==> config.mk <==
export PLATFORM = asap7
export DESIGN_NAME = uart_rx_ctrl
export DESIGN_NICKNAME = d
export VERILOG_FILES = /design/src/rtl/uart_rx_ctrl.sv
export SDC_FILE = /design/constraint.sdc
export NUM_CORES = 1
export LEC_CHECK = 0
export BUFFER_PORTS_ARGS = -buffer_cell BUFx4_ASAP7_75t_R
export CAP_MARGIN = 0
export CORE_UTILIZATION = 59
export CORNER = TC
export CTS_BUF_LIST = BUFx8_ASAP7_75t_R
export DETAILED_ROUTE_END_ITERATION = 10
export GPL_ROUTABILITY_DRIVEN = 0
export PLACE_DENSITY = 0.88
export SYNTH_ARGS = -nofsm -noshare
export SYNTH_HDL_FRONTEND = slang
export SYNTH_SLANG_ARGS = --single-unit
==> constraint.sdc <==
# times in ps, capacitances in fF
create_clock -name i_clk -period 400 [get_ports i_clk]
set_clock_uncertainty 20 [all_clocks]
set_input_delay 40 -clock i_clk [delete_from_list [all_inputs] [get_ports i_clk]]
set_output_delay 40 -clock i_clk [all_outputs]
set_load 2 [all_outputs]
==> src/rtl/uart_rx_ctrl.sv <==
// UART receive frame controller: start detection, per-bit edge counting,
// LSB-first deserialization and parity/stop checking.
module uart_rx_ctrl #(
  parameter int DATA_WIDTH = 8,
  parameter int PRESC_W    = 5
) (
  input  logic                  i_clk,
  input  logic                  i_rst,
  input  logic                  i_rx,
  input  logic [PRESC_W-1:0]    i_prescale,
  input  logic                  i_par_en,
  input  logic                  i_par_typ,
  input  logic                  i_sampled_bit,
  output logic                  o_en_samp,
  output logic [PRESC_W-1:0]    o_edge_cnt,
  output logic [DATA_WIDTH-1:0] o_data,
  output logic                  o_data_valid,
  output logic                  o_par_err,
  output logic                  o_stp_err,
  output logic                  o_busy
);

  localparam int BC_W = $clog2(DATA_WIDTH + 1);
  localparam logic [PRESC_W-1:0] LAST_X8  = PRESC_W'(7);
  localparam logic [PRESC_W-1:0] LAST_X16 = PRESC_W'(15);

  typedef enum logic [2:0] {
    S_IDLE,
    S_START,
    S_DATA,
    S_PARITY,
    S_STOP
  } state_t;

  state_t                  state_q;
  logic [PRESC_W-1:0]      edge_q;
  logic [PRESC_W-1:0]      last_q;
  logic [BC_W-1:0]         bit_q;
  logic [DATA_WIDTH-1:0]   shift_q;
  logic [DATA_WIDTH-1:0]   shift_d;
  logic [DATA_WIDTH-1:0]   data_q;
  logic                    par_en_q;
  logic                    par_typ_q;
  logic                    mism_q;
  logic                    valid_q;
  logic                    par_err_q;
  logic                    stp_err_q;
  logic                    busy_q;
  logic                    bit_end;

  // Only x16 is honoured; every other prescale value runs at x8.
  function automatic logic [PRESC_W-1:0] last_edge(input logic [PRESC_W-1:0] presc);
    return (presc == PRESC_W'(16)) ? LAST_X16 : LAST_X8;
  endfunction

  function automatic logic exp_parity(input logic [DATA_WIDTH-1:0] d, input logic odd);
    return (^d) ^ odd;
  endfunction

  always_comb begin
    logic [DATA_WIDTH:0] ext;
    ext     = {i_sampled_bit, shift_q};
    shift_d = ext[DATA_WIDTH:1];
  end

  assign bit_end = (edge_q == last_q);

  always_ff @(posedge i_clk) begin
    if (!i_rst) begin
      state_q   <= S_IDLE;
      edge_q    <= '0;
      last_q    <= LAST_X8;
      bit_q     <= '0;
      shift_q   <= '0;
      data_q    <= '0;
      par_en_q  <= 1'b0;
      par_typ_q <= 1'b0;
      mism_q    <= 1'b0;
      valid_q   <= 1'b0;
      par_err_q <= 1'b0;
      stp_err_q <= 1'b0;
      busy_q    <= 1'b0;
    end else begin
      valid_q   <= 1'b0;
      par_err_q <= 1'b0;
      stp_err_q <= 1'b0;
      if (state_q == S_IDLE) begin
        edge_q <= '0;
        if (!i_rx) begin
          state_q   <= S_START;
          busy_q    <= 1'b1;
          last_q    <= last_edge(i_prescale);
          par_en_q  <= i_par_en;
          par_typ_q <= i_par_typ;
          mism_q    <= 1'b0;
        end
      end else begin
        edge_q <= bit_end ? '0 : edge_q + PRESC_W'(1);
        if (bit_end) begin
          case (state_q)
            S_START: begin
              // A high vote at the end of the start bit means the low was a glitch.
              if (i_sampled_bit) begin
                state_q <= S_IDLE;
                busy_q  <= 1'b0;
              end else begin
                state_q <= S_DATA;
                bit_q   <= '0;
              end
            end
            S_DATA: begin
              shift_q <= shift_d;
              bit_q   <= bit_q + BC_W'(1);
              if (bit_q == BC_W'(DATA_WIDTH - 1)) begin
                state_q <= par_en_q ? S_PARITY : S_STOP;
              end
            end
            S_PARITY: begin
              mism_q  <= (exp_parity(shift_q, par_typ_q) != i_sampled_bit);
              state_q <= S_STOP;
            end
            S_STOP: begin
              // Stop error outranks parity error; only one result pulse per frame.
              if (!i_sampled_bit) begin
                stp_err_q <= 1'b1;
              end else if (mism_q) begin
                par_err_q <= 1'b1;
              end else begin
                data_q  <= shift_q;
                valid_q <= 1'b1;
              end
              state_q <= S_IDLE;
              busy_q  <= 1'b0;
            end
            default: begin
              state_q <= S_IDLE;
              busy_q  <= 1'b0;
            end
          endcase
        end
      end
    end
  end

  assign o_en_samp    = busy_q;
  assign o_busy       = busy_q;
  assign o_edge_cnt   = edge_q;
  assign o_data       = data_q;
  assign o_data_valid = valid_q;
  assign o_par_err    = par_err_q;
  assign o_stp_err    = stp_err_q;

endmodule
==> asap7_excerpts/config.mk <==
# From asap7/config.mk (excerpt)
# A value set with ?= is a default, which the design's own settings replace.
export DONT_USE_CELLS          = *x1p*_ASAP7* *xp*_ASAP7*
export DONT_USE_CELLS          += SDF* ICG*
export IO_PLACER_H             ?= M4
export IO_PLACER_V             ?= M5
export MIN_ROUTING_LAYER       ?= M2
export MIN_CLK_ROUTING_LAYER   ?= M4
export MAX_ROUTING_LAYER       ?= M7
==> asap7_excerpts/tech.lef <==
# From asap7/lef/asap7_tech_1x_201209.lef (excerpt)
LAYER M1
  TYPE ROUTING ;
  DIRECTION VERTICAL ;
  PITCH 0.036 ;
  WIDTH 0.018 ;
END M1
LAYER M2
  TYPE ROUTING ;
  DIRECTION HORIZONTAL ;
  WIDTH 0.018 ;
  PITCH 0.045 0.036 ;
END M2
LAYER M3
  TYPE ROUTING ;
  DIRECTION VERTICAL ;
  PITCH 0.036 ;
  WIDTH 0.018 ;
END M3
LAYER M4
  TYPE ROUTING ;
  DIRECTION HORIZONTAL ;
  PITCH 0.048 ;
  WIDTH 0.024 ;
END M4
LAYER M5
  TYPE ROUTING ;
  DIRECTION VERTICAL ;
  PITCH 0.048 ;
  WIDTH 0.024 ;
END M5
LAYER M6
  TYPE ROUTING ;
  DIRECTION HORIZONTAL ;
  PITCH 0.064 ;
  WIDTH 0.032 ;
END M6
LAYER M7
  TYPE ROUTING ;
  DIRECTION VERTICAL ;
  PITCH 0.064 ;
  WIDTH 0.032 ;
  TYPE ROUTING ;
  DIRECTION VERTICAL ;
END M7
# From asap7/lef/asap7sc7p5t_28_R_1x_220121a.lef (excerpt)
SITE asap7sc7p5t
  CLASS CORE ;
  SIZE 0.054 BY 0.270 ;
END asap7sc7p5t
==> asap7_excerpts/setRC.tcl <==
# From asap7/setRC.tcl (excerpt)
# Resistance in kohm and capacitance in fF, per um of wire. Final timing uses extracted values instead.
set_layer_rc -layer M2 -resistance 4.62311E-02 -capacitance 1.84542E-01
set_layer_rc -layer M3 -resistance 3.63251E-02 -capacitance 1.53955E-01
set_layer_rc -layer M4 -resistance 2.03083E-02 -capacitance 1.89434E-01
set_layer_rc -layer M5 -resistance 1.93005E-02 -capacitance 1.71593E-01
set_layer_rc -layer M6 -resistance 1.18619E-02 -capacitance 1.76146E-01
set_layer_rc -layer M7 -resistance 1.25311E-02 -capacitance 1.47030E-01
set_wire_rc -signal -resistance 3.23151E-02 -capacitance 1.73323E-01
set_wire_rc -clock -resistance 5.13971E-02 -capacitance 1.44549E-01
==> asap7_excerpts/cells.lib <==
/* Excerpt of the cell library that the flow read, with its values unchanged. It holds, for a
   selection of cell families, the type with the most instances after synthesis (run 1). It also
   covers part of the worst setup path after synthesis (run 1). Some of that path's arcs have their
   delay table, in full. Where several tables fit an arc's edges, the slowest sets its delay; tables
   that set no delay on this path are left out. The other tables are samples, cut to their first
   index points. All files have the units and conditions of the first. Everything else is left out.
   */
/* asap7/lib/NLDM/asap7sc7p5t_INVBUF_RVT_TT_nldm_220122.lib.gz */
library (asap7sc7p5t_INVBUF_RVT_TT_nldm_211120) {
  delay_model : table_lookup;
  capacitive_load_unit (1,ff);
  leakage_power_unit : "1pW";
  time_unit : "1ps";
  voltage_unit : "1V";
  nom_temperature : 25;
  nom_voltage : 0.7;
  operating_conditions (PVT_0P7V_25C) {
    process : 1;
    temperature : 25;
    voltage : 0.7;
  }
  lu_table_template (delay_template_7x7_x1) {
    variable_1 : input_net_transition;
    variable_2 : total_output_net_capacitance;
  }
  cell (BUFx6f_ASAP7_75t_R) {
    area : 0.1458;
    pin (Y) {
      direction : output;
      function : "A";
      max_capacitance : 184.32;
      timing () {
        related_pin : "A";
        timing_sense : positive_unate;
        timing_type : combinational;
        cell_fall (delay_template_7x7_x1) {
          index_1 ("5, 10, 20, 40, 80, 160, 320");
          index_2 ("2.88, 5.76, 11.52, 23.04, 46.08, 92.16, 184.32");
          values ( \
            "15.8558, 18.1043, 21.8641, 28.5753, 41.4033, 66.7055, 117.228", \
            "17.6858, 19.9362, 23.7036, 30.4251, 43.2495, 68.5685, 119.083", \
            "21.2604, 23.4789, 27.2467, 33.9522, 46.7578, 72.028, 122.543", \
            "27.2737, 29.6023, 33.501, 40.2615, 53.0502, 78.4474, 128.971", \
            "35.5785, 38.1133, 42.1747, 49.1103, 61.9839, 87.2891, 137.748", \
            "46.8189, 49.6562, 54.0969, 61.3466, 74.2953, 99.6163, 150.213", \
            "62.2754, 65.5446, 70.569, 78.3292, 91.6669, 116.761, 167" \
          );
        }
      }
    }
    pin (A) {
      direction : input;
      capacitance : 1.20287;
      rise_capacitance : 1.20169;
      fall_capacitance : 1.20287;
    }
  }
  cell (INVx1_ASAP7_75t_R) {
    area : 0.04374;
    leakage_power () {
      value : 51.1588;
    }
    pin (Y) {
      direction : output;
      function : "!A";
      max_capacitance : 46.08;
    }
    pin (A) {
      direction : input;
      capacitance : 0.619928;
      rise_capacitance : 0.619928;
      fall_capacitance : 0.619647;
    }
  }
}
/* asap7/lib/NLDM/asap7sc7p5t_OA_RVT_TT_nldm_211120.lib.gz */
library (asap7sc7p5t_OA_RVT_TT_nldm_211120) {
  lu_table_template (delay_template_7x7_x1) {
    variable_1 : input_net_transition;
    variable_2 : total_output_net_capacitance;
  }
  cell (OA211x2_ASAP7_75t_R) {
    area : 0.11664;
    leakage_power () {
      value : 158.446;
    }
    pin (Y) {
      direction : output;
      function : "(A1 * B * C) + (A2 * B * C)";
      max_capacitance : 92.16;
      timing () {
        related_pin : "B";
        timing_sense : positive_unate;
        timing_type : combinational;
        when : "(A1 * !A2 * C)";
        cell_rise (delay_template_7x7_x1) {
          index_1 ("5, 10, 20, 40, 80, 160, 320");
          index_2 ("1.44, 2.88, 5.76, 11.52, 23.04, 46.08, 92.16");
          values ( \
            "26.8818, 31.0281, 37.9467, 50.1632, 73.3095, 118.95, 209.947", \
            "28.1596, 32.3016, 39.224, 51.4423, 74.5994, 120.24, 211.237", \
            "30.5514, 34.6914, 41.607, 53.8302, 76.9886, 122.632, 213.629", \
            "35.2752, 39.3389, 46.2939, 58.5393, 81.6918, 127.335, 218.341", \
            "41.9264, 46.1961, 53.2508, 65.6439, 88.9359, 134.556, 225.561", \
            "51.2386, 55.7007, 62.8966, 75.3575, 98.6888, 144.629, 235.633", \
            "61.6495, 66.6284, 74.2375, 86.9493, 110.284, 155.894, 247.075" \
          );
        }
      }
    }
    pin (A1) {
      direction : input;
      capacitance : 0.488092;
      rise_capacitance : 0.483123;
      fall_capacitance : 0.488092;
    }
    pin (A2) {
      direction : input;
      capacitance : 0.516908;
      rise_capacitance : 0.516651;
      fall_capacitance : 0.516908;
    }
    pin (B) {
      direction : input;
      capacitance : 0.393812;
      rise_capacitance : 0.393812;
      fall_capacitance : 0.387549;
    }
    pin (C) {
      direction : input;
      capacitance : 0.404454;
      rise_capacitance : 0.404454;
      fall_capacitance : 0.395856;
    }
  }
}
/* asap7/lib/NLDM/asap7sc7p5t_SEQ_RVT_TT_nldm_220123.lib */
library (asap7sc7p5t_SEQ_RVT_TT_nldm_220123) {
  power_lut_template (passive_power_template_7x1) {
    variable_1 : input_transition_time;
  }
  cell (DFFHQNx1_ASAP7_75t_R) {
    area : 0.2916;
    leakage_power () {
      value : 229.737;
    }
    pin (QN) {
      direction : output;
      function : "IQN";
      max_capacitance : 46.08;
    }
    pin (CLK) {
      direction : input;
      capacitance : 0.474736;
      rise_capacitance : 0.474467;
      fall_capacitance : 0.474736;
      internal_power () {
        when : "(!D * !QN)";
        fall_power (passive_power_template_7x1) {
          index_1 ("5, 10, 20");
          values ( \
            "0.573837, 0.570405, 0.564506" \
          );
        }
      }
    }
    pin (D) {
      direction : input;
      capacitance : 0.558822;
      rise_capacitance : 0.558822;
      fall_capacitance : 0.555706;
    }
    ff (IQN,IQNN) {
      clocked_on : "CLK";
      next_state : "!D";
    }
  }
}
/* asap7/lib/NLDM/asap7sc7p5t_SIMPLE_RVT_TT_nldm_211120.lib.gz */
library (asap7sc7p5t_SIMPLE_RVT_TT_nldm_211120) {
  lu_table_template (delay_template_7x7_x1) {
    variable_1 : input_net_transition;
    variable_2 : total_output_net_capacitance;
  }
  cell (NAND2x1_ASAP7_75t_R) {
    area : 0.08748;
    leakage_power () {
      value : 91.2355;
    }
    pin (Y) {
      direction : output;
      function : "(!A) + (!B)";
      max_capacitance : 46.08;
    }
    pin (A) {
      direction : input;
      capacitance : 0.990183;
      rise_capacitance : 0.990183;
      fall_capacitance : 0.953971;
    }
    pin (B) {
      direction : input;
      capacitance : 0.990331;
      rise_capacitance : 0.988843;
      fall_capacitance : 0.990331;
    }
  }
  cell (OR5x1_ASAP7_75t_R) {
    area : 0.11664;
    pin (Y) {
      direction : output;
      function : "(A) + (B) + (C) + (D) + (E)";
      max_capacitance : 46.08;
      timing () {
        related_pin : "D";
        timing_sense : positive_unate;
        timing_type : combinational;
        cell_fall (delay_template_7x7_x1) {
          index_1 ("5, 10, 20, 40, 80, 160, 320");
          index_2 ("0.72, 1.44, 2.88, 5.76, 11.52, 23.04, 46.08");
          values ( \
            "44.6908, 49.2115, 56.4954, 68.3549, 88.8618, 127.063, 201.907", \
            "45.8259, 50.3696, 57.6235, 69.4994, 90.048, 128.197, 203.048", \
            "47.8468, 52.3726, 59.6515, 71.5095, 92.0576, 130.219, 205.047", \
            "51.3961, 55.9351, 63.1926, 75.0521, 95.6129, 133.757, 208.621", \
            "56.8545, 61.5112, 68.937, 80.9289, 101.544, 139.736, 214.59", \
            "64.6444, 69.4907, 77.1637, 89.4684, 110.467, 149.096, 224.027", \
            "76.0607, 81.3462, 89.5397, 102.439, 123.923, 162.694, 238.036" \
          );
        }
      }
    }
    pin (A) {
      direction : input;
      capacitance : 0.516661;
      rise_capacitance : 0.516661;
      fall_capacitance : 0.515297;
    }
    pin (B) {
      direction : input;
      capacitance : 0.469667;
      rise_capacitance : 0.458156;
      fall_capacitance : 0.469667;
    }
    pin (C) {
      direction : input;
      capacitance : 0.468006;
      rise_capacitance : 0.456165;
      fall_capacitance : 0.468006;
    }
    pin (D) {
      direction : input;
      capacitance : 0.468636;
      rise_capacitance : 0.457041;
      fall_capacitance : 0.468636;
    }
    pin (E) {
      direction : input;
      capacitance : 0.505944;
      rise_capacitance : 0.493509;
      fall_capacitance : 0.505944;
    }
  }
}
# Word-level counts from Yosys, hierarchy flattened
# Cells that the tools add are included.
[classes]
n_addsub = 2
n_eq_ne = 13
n_mux = 22
n_bitwise = 8
reduce_logical = 16
[ops]
columns = ["op", "n"]
rows = [
  ["3-bit 2-to-1 mux", 5],
  ["1-bit 2-to-1 mux", 11],
  ["3-bit case mux with 3 select lines", 1],
  ["3-bit AND reduction", 3],
  ["4-bit 2-to-1 mux", 2],
  ["4-bit case mux with 2 select lines", 1],
  ["4-bit AND reduction", 2],
  ["8-bit XOR reduction", 1],
  ["1-bit inverter", 7],
  ["3-bit by 2-bit == test with 1-bit output, second input constant", 2],
  ["3-bit != test, second input constant", 2],
  ["2-bit nonzero test", 3],
  ["5-bit by 1-bit adder with 5-bit output, second input constant", 1],
  ["5-bit == test", 1],
  ["5-bit == test, second input constant", 1],
  ["5-bit AND reduction", 1],
  ["5-bit OR reduction", 1],
  ["4-bit by 1-bit adder with 4-bit output, second input constant", 1],
  ["4-bit by 3-bit == test with 1-bit output, second input constant", 1],
  ["2-bit != test, second input constant", 2],
  ["4-bit OR reduction", 1],
  ["3-bit by 1-bit == test with 1-bit output, second input constant", 1],
  ["3-bit == test, second input constant", 1],
  ["3-bit logical NOT", 1],
  ["8 further kinds", 8],
]
[totals]
reg_bits = 40
inputBits = 11
output_inout_bits = 18
wordCells = 74

# Longest topological paths before layout
# Gate-level depths: netlist (run 1).
[depth]
depth_word = 6
mapped_depth = 7

# Worst setup path after synthesis (run 1)
# OpenSTA, ideal clock, no wires.
[synth_path]
path_type = "register to register"
startpoint = "register edge_q[0] (netlist: o_edge_cnt[0])"
endpoint = "register data_q[2] (netlist: o_data[2])"
setup_time_ps = 20.1
arrival_ps = 281.0
required_time_ps = 359.9
path_slack_ps = 78.9
stages_incl_launch_ff = 8
cell_sequence = "DFFHQNx1 > OR3x1 > OR3x2 > OR5x1 > BUFx6f > BUFx12f > NAND2x1 > OA211x2"
[synth_between]
elab_chain_cells = 2
[synth_rtl]
columns = ["item", "line_no", "rtl"]
rows = [
  ["start: declaration", "36", "logic [PRESC_W-1:0] edge_q;"],
  ["start signal: assignment", "98", "edge_q <= bit_end ? '0 : edge_q + PRESC_W'(1);"],
  ["5-bit == test", "66", "assign bit_end = (edge_q == last_q);"],
  ["5-bit AND reduction (no line)", "n/a", ""],
  ["end signal: assignment", "129", "data_q <= shift_q;"],
  ["end: declaration", "41", "logic [DATA_WIDTH-1:0] data_q;"],
]
# Every way passes these cells.
# A chain may end at the register's enable or synchronous reset.

# Final worst setup path (run 1)
[layout_path]
startpoint = "register edge_q[0] (netlist: o_edge_cnt[0])"
endpoint = "register data_q[4] (netlist: o_data[4])"
# Same word-level chain as after synthesis.

# Cells and area after synthesis (run 1), for the excerpt's cell types
[synth_cell_usage]
columns = ["cell_type", "n", "total_area_um2"]
rows = [
  ["DFFHQNx1", 36, 10.498],
  ["INVx1", 36, 1.575],
  ["OA211x2", 21, 2.449],
  ["NAND2x1", 15, 1.312],
  ["OR5x1", 2, 0.233],
  ["BUFx6f", 1, 0.146],
  ["types not in the excerpt (23)", 91, 9.608],
  ["total", 202, 25.821],
]

# Slew, load and delay along the worst setup path after synthesis (run 1)
# OpenSTA, ideal clock, no wires.
[synth_path_start]
path_type = "register to register"
launch_clock_arrival_ps = 0.0
[synth_arcs]
columns = ["cell_type", "pins", "edge_in_out", "in_slew_ps", "load_fF", "cell_delay_ps"]
rows = [
  ["DFFHQNx1", "CLK -> QN", "rise -> fall", 0.0, 3.91, 61.7],
  ["OR3x1", "A -> Y", "fall -> fall", 41.5, 2.25, 42.5],
  ["OR3x2", "B -> Y", "fall -> fall", 22.6, 3.71, 44.5],
  ["OR5x1", "D -> Y", "fall -> fall", 22.4, 1.20, 51.3],
  ["BUFx6f", "A -> Y", "fall -> fall", 20.0, 9.27, 25.8],
  ["BUFx12f", "A -> Y", "fall -> fall", 15.3, 6.14, 20.1],
  ["NAND2x1", "B -> Y", "fall -> rise", 8.9, 0.39, 8.4],
  ["OA211x2", "B -> Y", "rise -> rise", 14.8, 0.56, 26.8],
]
[synth_path_end]
arrival_ps = 281.0
required_time_ps = 359.9
path_slack_ps = 78.9

==> results of run 1 <==
==> layout by cell type (no fill, tap or decap) <==
| master | count |
|---|---|
| AND5x1 | 1 |
| BUFx4 | 28 |
| OA21x2 | 5 |
| OR5x1 | 2 |
| AND3x1 | 8 |
| OR2x4 | 1 |
| AOI211x1 | 1 |
| AOI21x1 | 2 |
| BUFx3 | 2 |
| AND2x2 | 6 |
| XOR2x2 | 4 |
| NOR2x1 | 8 |
| AND4x1 | 5 |
| AO21x1 | 13 |
| DFFHQNx1 | 36 |
| AO32x1 | 1 |
| INVx2 | 2 |
| OA211x2 | 21 |
| OR2x2 | 1 |
| OR3x1 | 7 |
| INVx1 | 37 |
| BUFx8 | 5 |
| AND4x2 | 1 |
| NOR3x1 | 1 |
| OR3x2 | 1 |
| OAI21x1 | 2 |
| OR4x2 | 2 |
| NAND2x1 | 15 |
| XNOR2x2 | 10 |
==> state kept, by name (all words and copies together) (netlist names) <==
signal	cells
o_edge_cnt	5
o_data_valid	1
o_par_err	1
o_data	8
bit_q	4
o_busy	1
shift_q	8
par_typ_q	1
mism_q	1
o_stp_err	1
par_en_q	1
last_q	1
state_q	3
==> critical path, stage by stage, from the launching register on <==
cell,delay [ps]
DFFHQNx1,68
OR3x1,45
OR3x2,47
OR5x1,49
BUFx3,35
NAND2x1,17
OA211x2,28
==> per-layer routing <==
layer | up-vias | global-route usage [%] | wire, µm
M7 | - | 0 | 0
M6 | 0 | 0 | 0
M5 | 0 | 3.10 | 18
M4 | 20 | 2.52 | 30
M3 | 84 | 13.8 | 195
M2 | 916 | 16.3 | 169
M1 | 719 | - | -
==> through the flow <==
step           hold slack, ps  area (µm²)
6_report                 6.66        30.2
5_1_grt                  5.97        30.2
4_1_cts                  5.98        30.2
3_5_place_dp             48.3        29.2
3_3_place_gp             47.4        29.2
2_1_floorplan            26.8        25.8
==> final timing paths <==
path | slack (ps) | startpoint | end
hold / removal | 7 | i_sampled_bit | o_par_err
hold reg to reg | 48 | bit_q[0] | bit_q[0]
setup / recovery | 75 | o_edge_cnt[0] | o_data[4]
setup reg to reg | 75 | o_edge_cnt[0] | o_data[4]
==> layout make-up <==
type,instances,area (µm²)
multi-input combinational,118,12.6
clock inverter,2,0.102
tap,48,1.40
sequential,36,10.5
timing repair buffer,30,3.03
clock buffer,5,0.875
fill,224,12.5
inverter,37,1.63
==> cell families (layout without fill, tap and decap cells) <==
logic type / Yosys count / after routing / synth area share [%]
DFF: 36 / 36 / 40.7
AOI/OAI and AO/OA: 45 / 45 / 18.8
xor gates and xnor gates: 14 / 14 / 8.70
and+or+nand+nor: 59 / 59 / 21.4
buffers and inverters: 48 / 74 / 10.4
==> where the power goes <==
part / internal, W / switching, W / total [W] / leakage, nW
Clock: 0.0000436 / 0.0000353 / 0.0000789 / 1.27
Sequential: 0.000113 / 0.00000487 / 0.000117 / 7.92
Combinational: 0.0000169 / 0.0000160 / 0.0000330 / 20.9
Total: 0.000173 / 0.0000562 / 0.000229 / 30.1
==> impl_metrics.yaml, run 1 <==
worst_setup_path:
  start_kind: "flip-flop"
  reg2reg_depth: 6
  arrival_ps: 340
  crit_required_ps: 415
  critical_path_class: "flip-flop to flip-flop"
  path_max_fanout: 17
  end_kind: "flip-flop"
synth:
  yosysSeqAreaShare_pct: 40.7
  synth_area_leaders: "DFFHQNx1 (41%), OA211x2 (9.5%), XNOR2x2 (6.2%)"
  synthesis.area_um2: 25.8
  synth_nets: 213
  ys_top_cells_by_count: "DFFHQNx1 (36), INVx1 (36), OA211x2 (21)"
  ys_types: 29
  yosysWarningCount: 1
  synth_ff_type: "DFFHQNx1"
  syn_avg_cell_area_um2: 0.128
  synth-seq-cells: 36
  synth_largest_area_cell: "DFFHQNx1"
  async_reset_ff_share_pct: 0
  netlist.area_leader.share_pct: 40.7
  synth_cells: 202
clock_network:
  insertion_delay_ps: 46
  post-cts-setup-buffers: 0
  cts_sinks: 36
  holdBufCountCts: 0
  postCtsResizedCells: 0
  cts-buffers-inserted: 5
  cts_root_buf: "BUFx8"
  clk_path_buf_depth: 2
  htree_levels: 2
  clkTransAtPathRegs_ps: 14
  cts_tree: "built"
run_status:
  status: "complete, no violations"
timing:
  fin_crit_sh_pct: 81.2
  finalHoldViolCount: 0
  period_minus_slack_ps: 325
  fmax_mhz: 3080
  drv_slew: 0
  rsz0062_at_grt: "no"
  worstMarginPinSlew_ps: 127
  setup_viol: 0
  setup_tns_ps: 0
  setup_ws_ps: 75.0
  timing.slew.headroom_pct: 60.3
cells_and_area:
  finalNetCount: 239
  drive_above_1_share_pct: 39.0
  syn_to_final_growth_pct: 16.8
  post-route-util_pct: 70.7
  fin_cells: 276
  n_antenna_cell: 0
detailed_routing:
  finalWirelength_um: 413
  vias_per_cell: 6.30
  drtIter0Drc: 48
  dr.pass1.iters: 3
  drc: 0
  ant_nets: 0
  wl_per_cell_um: 1.50
  vias: 1739
floorplan:
  die_h_um: 8.62
  start_util_pct: 60.5
  die_w_um: 8.62
  core_um2: 42.7
  ios: 29
  rows: 24
  dieArea_um2: 74.2
grt:
  grt_usage_pct: 7.32
  overflow: 0
  grt_pass1_vias: 1644
  grt_pass1_wl_um: 709
  grt_max_degree: 28
worst_hold_path:
  hold_class: "primary input to flip-flop"
  min_path_cells: 2
pwr:
  p_leak_nw: 30.1
  peakVddDrop_uv: 2310
  powerDensity_nw_per_um2: 7600
  p_total_w: 0.000229
job:
  max-cap-violations: 0
placed_design:
  place_ws_ps: 71.7
  io_buffers: 28
  dp_hpwl_um: 288
  placed_cells: 269
Note: power is estimated with default switching activity, not from simulation.
==> run 2, diff against run 1 <==
--- a/config.mk
+++ b/config.mk
@@ -7,12 +7,12 @@
 export LEC_CHECK = 0
 export BUFFER_PORTS_ARGS = -buffer_cell BUFx4_ASAP7_75t_R
 export CAP_MARGIN = 0
-export CORE_UTILIZATION = 59
+export CORE_UTILIZATION = 53
 export CORNER = TC
 export CTS_BUF_LIST = BUFx8_ASAP7_75t_R
 export DETAILED_ROUTE_END_ITERATION = 10
 export GPL_ROUTABILITY_DRIVEN = 0
-export PLACE_DENSITY = 0.88
+export PLACE_DENSITY = 0.84
 export SYNTH_ARGS = -nofsm -noshare
 export SYNTH_HDL_FRONTEND = slang
 export SYNTH_SLANG_ARGS = --single-unit
==> constraint.sdc (replaced) <==
# times in ps, capacitances in fF
create_clock -name i_clk -period 285 [get_ports i_clk]
set_clock_uncertainty 20 [all_clocks]
set_input_delay 28.5 -clock i_clk [delete_from_list [all_inputs] [get_ports i_clk]]
set_output_delay 28.5 -clock i_clk [all_outputs]
set_load 2 [all_outputs]
==> impl_metrics.yaml, run 2 (synthesized netlist as in run 1, its figures left out) <==
timing:
  period_minus_slack_ps: 275
  setup_ws_ps: 9.74
  worstMarginPinSlew_ps: 75.2
  hold-worst-slack_ps: 7.01
  setup_viol: 0
  fin_crit_sh_pct: 96.6
  finalHoldViolCount: 0
  timing.slew.headroom_pct: 76.5
  rsz0062_at_grt: "no"
  drv_slew: 0
  fmax_mhz: 3630
detailed_routing:
  drtIter0Drc: 35
  ant_nets: 0
  vias: 1806
  drt-m2-wl_um: 169
  finalWirelength_um: 428
  vias_per_cell: 6.08
  dr.pass1.iters: 3
  wl_m3_um: 205
  drc: 0
  wl_per_cell_um: 1.44
  wl_m4_um: 37
pwr:
  p_leak_nw: 33.9
  peakVddDrop_uv: 3050
  p_total_w: 0.000342
  powerDensity_nw_per_um2: 10600
cells_and_area:
  fin_area_um2: 32.1
  finalNetCount: 257
  drive_above_1_share_pct: 44.5
  n_antenna_cell: 0
  layout_commonest_cell: "INVx1"
  syn_to_final_growth_pct: 24.5
  final_cell_mix: "INVx1 (37), DFFHQNx1 (36), BUFx4 (28), OA211x2 (21), BUFx3 (15)"
clock_network:
  htree_levels: 2
  cts_tree: "built"
  cts-buffers-inserted: 5
  clk_path_buf_depth: 2
  clkTransAtPathRegs_ps: 14
  cts_root_buf: "BUFx8"
  insertion_delay_ps: 47
  cts_sinks: 36
  post-cts-setup-buffers: 0
worst_setup_path:
  crit_start: "o_edge_cnt[2]"
  start_kind: "flip-flop"
  end_kind: "flip-flop"
  arrival_ps: 291
  r2r_start: "o_edge_cnt[2]"
  path_max_fanout: 17
  crit_required_ps: 301
  critical_path_class: "flip-flop to flip-flop"
floorplan:
  rows: 25
  ios: 29
  die_h_um: 8.98
  dieArea_um2: 80.6
  die_w_um: 8.98
  core_um2: 46.7
  start_util_pct: 55.3
grt:
  grt_pass1_vias: 1722
  overflow: 0
  grt_usage_pct: 7.26
  grt_pass1_wl_um: 724
  grt_max_degree: 28
run_status:
  status: "complete, no violations"
placed_design:
  dpl_cell_area_um2: 30.7
  io_buffers: 28
  place_ws_ps: 1.67
  dp_hpwl_um: 328
job:
  max-cap-violations: 0
worst_hold_path:
  hold_class: "primary input to flip-flop"
  hp-start: "i_rst"
-- run 2: cell types whose count changed in the layout (fill, tap and decap cells not counted) --
cell | before | now
BUFx3 | 2 | 15
BUFx2 | 0 | 3
BUFx6f | 0 | 2
AND4x1 | 5 | 4
AND4x2 | 1 | 2
BUFx8 | 5 | 6
INVx2 | 2 | 1
INVx4 | 0 | 1
NAND2x1 | 15 | 14
NAND2x2 | 0 | 1
-- run 2: final cells by class --
cell class	instances	area, µm²
clock buffer	6	1.05
sequential	36	10.5
clock inverter	2	0.131
timing repair buffer	48	4.68
inverter	37	1.63
multi-input combinational	118	12.7
tap	50	1.46
fill	237	14.5
-- run 2: routing by layer --
metal / global-route usage [%] / up-vias / share of wire, %
M7: 0 / - / 0
M6: 0 / 0 / 0
M5: 2.86 / 0 / 3.7
M4: 3.52 / 19 / 8.6
M3: 13.7 / 79 / 48
M2: 15.5 / 952 / 39
M1: - / 756 / -
-- run 2: where the power goes --
group          total [W]  switching [W]  internal, W
combinational  0.0000547      0.0000264    0.0000283
clock           0.000126      0.0000520    0.0000736
sequential      0.000162     0.00000407     0.000158
total           0.000342      0.0000825     0.000260
-- run 2: path summary, 6_finish.rpt --
kind | to | slack, ps | cells after the start
min | o_stp_err | 7 | 2
max | o_data[3] | 10 | 6
max reg2reg | o_data[3] | 10 | 6
min reg2reg | bit_q[0] | 48 | 1
-- run 2: timing repair --
| action | in CTS | in global routing |
|---|---|---|
| resized for setup | 1 | 1 |
| setup endpoints to repair | 1 | 3 |
| hold buffers | 1 | 2 |
| hold endpoints to repair | 2 | 2 |
-- run 2: critical path: stages, from the launching register on --
cell and delay, ps:
DFFHQNx1 54, OR3x1 34, OR3x2 37, OR5x1 46
BUFx6f 29, NAND2x1 14, OA211x2 28
-- run 2: metrics by stage --
step | TNS, ps | util, % | cells
global placement | 0 | 65.8 | 286
finish | 0 | 68.9 | 297
detailed placement | 0 | 65.8 | 286
global route | 0 | 68.9 | 297
CTS | 0 | 68.6 | 295
floorplan | -139 | - | 202
==> run 3, diff against run 2 <==
--- a/config.mk
+++ b/config.mk
@@ -13,6 +13,7 @@
 export DETAILED_ROUTE_END_ITERATION = 10
 export GPL_ROUTABILITY_DRIVEN = 0
 export PLACE_DENSITY = 0.84
+export SETUP_SLACK_MARGIN = 30.0
 export SYNTH_ARGS = -nofsm -noshare
 export SYNTH_HDL_FRONTEND = slang
 export SYNTH_SLANG_ARGS = --single-unit
==> impl_metrics.yaml, run 3 (synthesized netlist as in run 1, its figures left out) <==
clock_network:
  insertion_delay_ps: 47
  cts_sinks: 36
  cts_tree: "built"
  clk_path_buf_depth: 2
  cts-buffers-inserted: 5
  cts_root_buf: "BUFx8"
  clkTransAtPathRegs_ps: 15
  htree_levels: 2
worst_setup_path:
  reg2reg_depth: 6
  path_delay_family: "simple AND/OR/NAND/NOR gates"
  end_kind: "flip-flop"
  crit_slowest_cell: "DFFHQNx1"
  critPathBufInv: 1
  critical_path_class: "flip-flop to flip-flop"
  path_depth: 6
  start_kind: "flip-flop"
  arrival_ps: 294
  path_max_fanout: 17
  slowest_delay_ps: 59
  crit_required_ps: 301
  crit_chain: "XOR2x2 -> OR3x2 -> OR5x1 -> BUFx6f -> NAND2x1 -> OA211x2"
pwr:
  p_seq_share_pct: 47.0
  pwr-share-comb_pct: 16.5
  peakVddDrop_uv: 3350
  p_int_w: 0.000261
  powerDensity_nw_per_um2: 10500
  p_sw_share_pct: 24.4
  p_clk_share_pct: 36.6
  p_leak_nw: 35.3
  switchingPower_w: 0.0000841
  p_total_w: 0.000345
timing:
  fmax_mhz: 3600
  period_minus_slack_ps: 277
  finalHoldViolCount: 0
  setup_viol: 0
  worstMarginPinSlew_ps: 70.0
  timing.slew.headroom_pct: 78.1
  fin_crit_sh_pct: 97.4
  setup_ws_ps: 7.50
  drv_slew: 0
  rsz0062_at_grt: "yes"
floorplan:
  start_util_pct: 55.3
  die_w_um: 8.98
  rows: 25
  ios: 29
  core_um2: 46.7
  dieArea_um2: 80.6
  die_h_um: 8.98
cells_and_area:
  final_cell_mix: "INVx1 (37), DFFHQNx1 (36), BUFx4 (28), OA211x2 (21), BUFx3 (18)"
  drive_above_1_share_pct: 46.0
  finalNetCount: 262
  layout_commonest_cell: "INVx1"
  fill_cells: 223
  syn_to_final_growth_pct: 27.2
  fin_area_um2: 32.8
  n_antenna_cell: 0
grt:
  grt_pass1_wl_um: 723
  use_m3_pct: 13.3
  grt_usage_pct: 7.23
  overflow: 0
  grtUsagem4_pct: 3.15
  grt_max_degree: 28
  top_usage_layer: "M2"
  grt_pass1_vias: 1693
  use_m2_pct: 16.1
placed_design:
  dpl_cell_area_um2: 30.6
  place_ws_ps: 3.86
  io_buffers: 28
  dp_hpwl_um: 313
detailed_routing:
  finalWirelength_um: 427
  drtIter0Drc: 30
  drc: 0
  vias_per_cell: 6.13
  wl_per_cell_um: 1.41
  dr.pass1.iters: 3
  ant_nets: 0
  vias: 1852
run_status:
  status: "complete, no violations"
worst_hold_path:
  min_path_cells: 2
  hold_class: "primary input to flip-flop"
job:
  max-cap-violations: 0
run 3: changes by cell type in the layout (fill, tap and decap cells not counted):
cell	previous run	this run
BUFx3	15	18
BUFx6f	2	4
NAND2x2	1	3
BUFx2	3	2
NAND2x1	14	13
run 3: final timing paths:
kind                       from         to  slack (ps)
setup / recovery  o_edge_cnt[3]  o_data[3]           8
setup reg to reg  o_edge_cnt[3]  o_data[3]           8
hold reg to reg        bit_q[0]   bit_q[0]          47
hold / removal         i_par_en   par_en_q         0.7
run 3: final cells by class:
type	instances	area [µm²]	area share, %
Tap cell	50	1.46	4.44
Clock buffer	6	1.05	3.20
Multi-Input combinational cell	119	12.9	39.3
Clock inverter	2	0.131	0.400
Timing Repair Buffer	52	5.16	15.7
Inverter	37	1.63	4.97
Sequential cell	36	10.5	32.0
run 3: repair_timing:
item,4_1_cts,5_1_grt
hold buffers,1,1
gates resized for setup,4,0
endpoints found under the hold margin,2,1
cloned,1,0
pin swaps,14,7
setup buffers,7,0
endpoints found under the setup margin,22,24
run 3: per-stage QoR:
stage	hold WS, ps	util [%]	cells	TNS, ps
after floorplan	15.3	-	202	-139
after global placement	46.3	65.5	284	0
after detailed placement	46.5	65.5	284	0
after CTS	0.0676	70.2	301	0
after global routing	0.147	70.4	302	0
final	0.714	70.4	302	0
run 3: power groups by stage:
stage          Combinational (W)  Clock [W]  Sequential (W)
4_1_cts                0.0000565   0.000127        0.000162
6_report               0.0000568   0.000126        0.000162
5_1_grt                0.0000591   0.000133        0.000162
3_3_place_gp           0.0000528          0        0.000167
3_5_place_dp           0.0000532          0        0.000167
2_1_floorplan          0.0000404          0        0.000166
run 3: routing by layer:
layer	vias up	wire length [µm]
M7	-	0
M2	959	167
M6	0	0
M5	0	15
M3	104	199
M1	767	-
M4	22	44
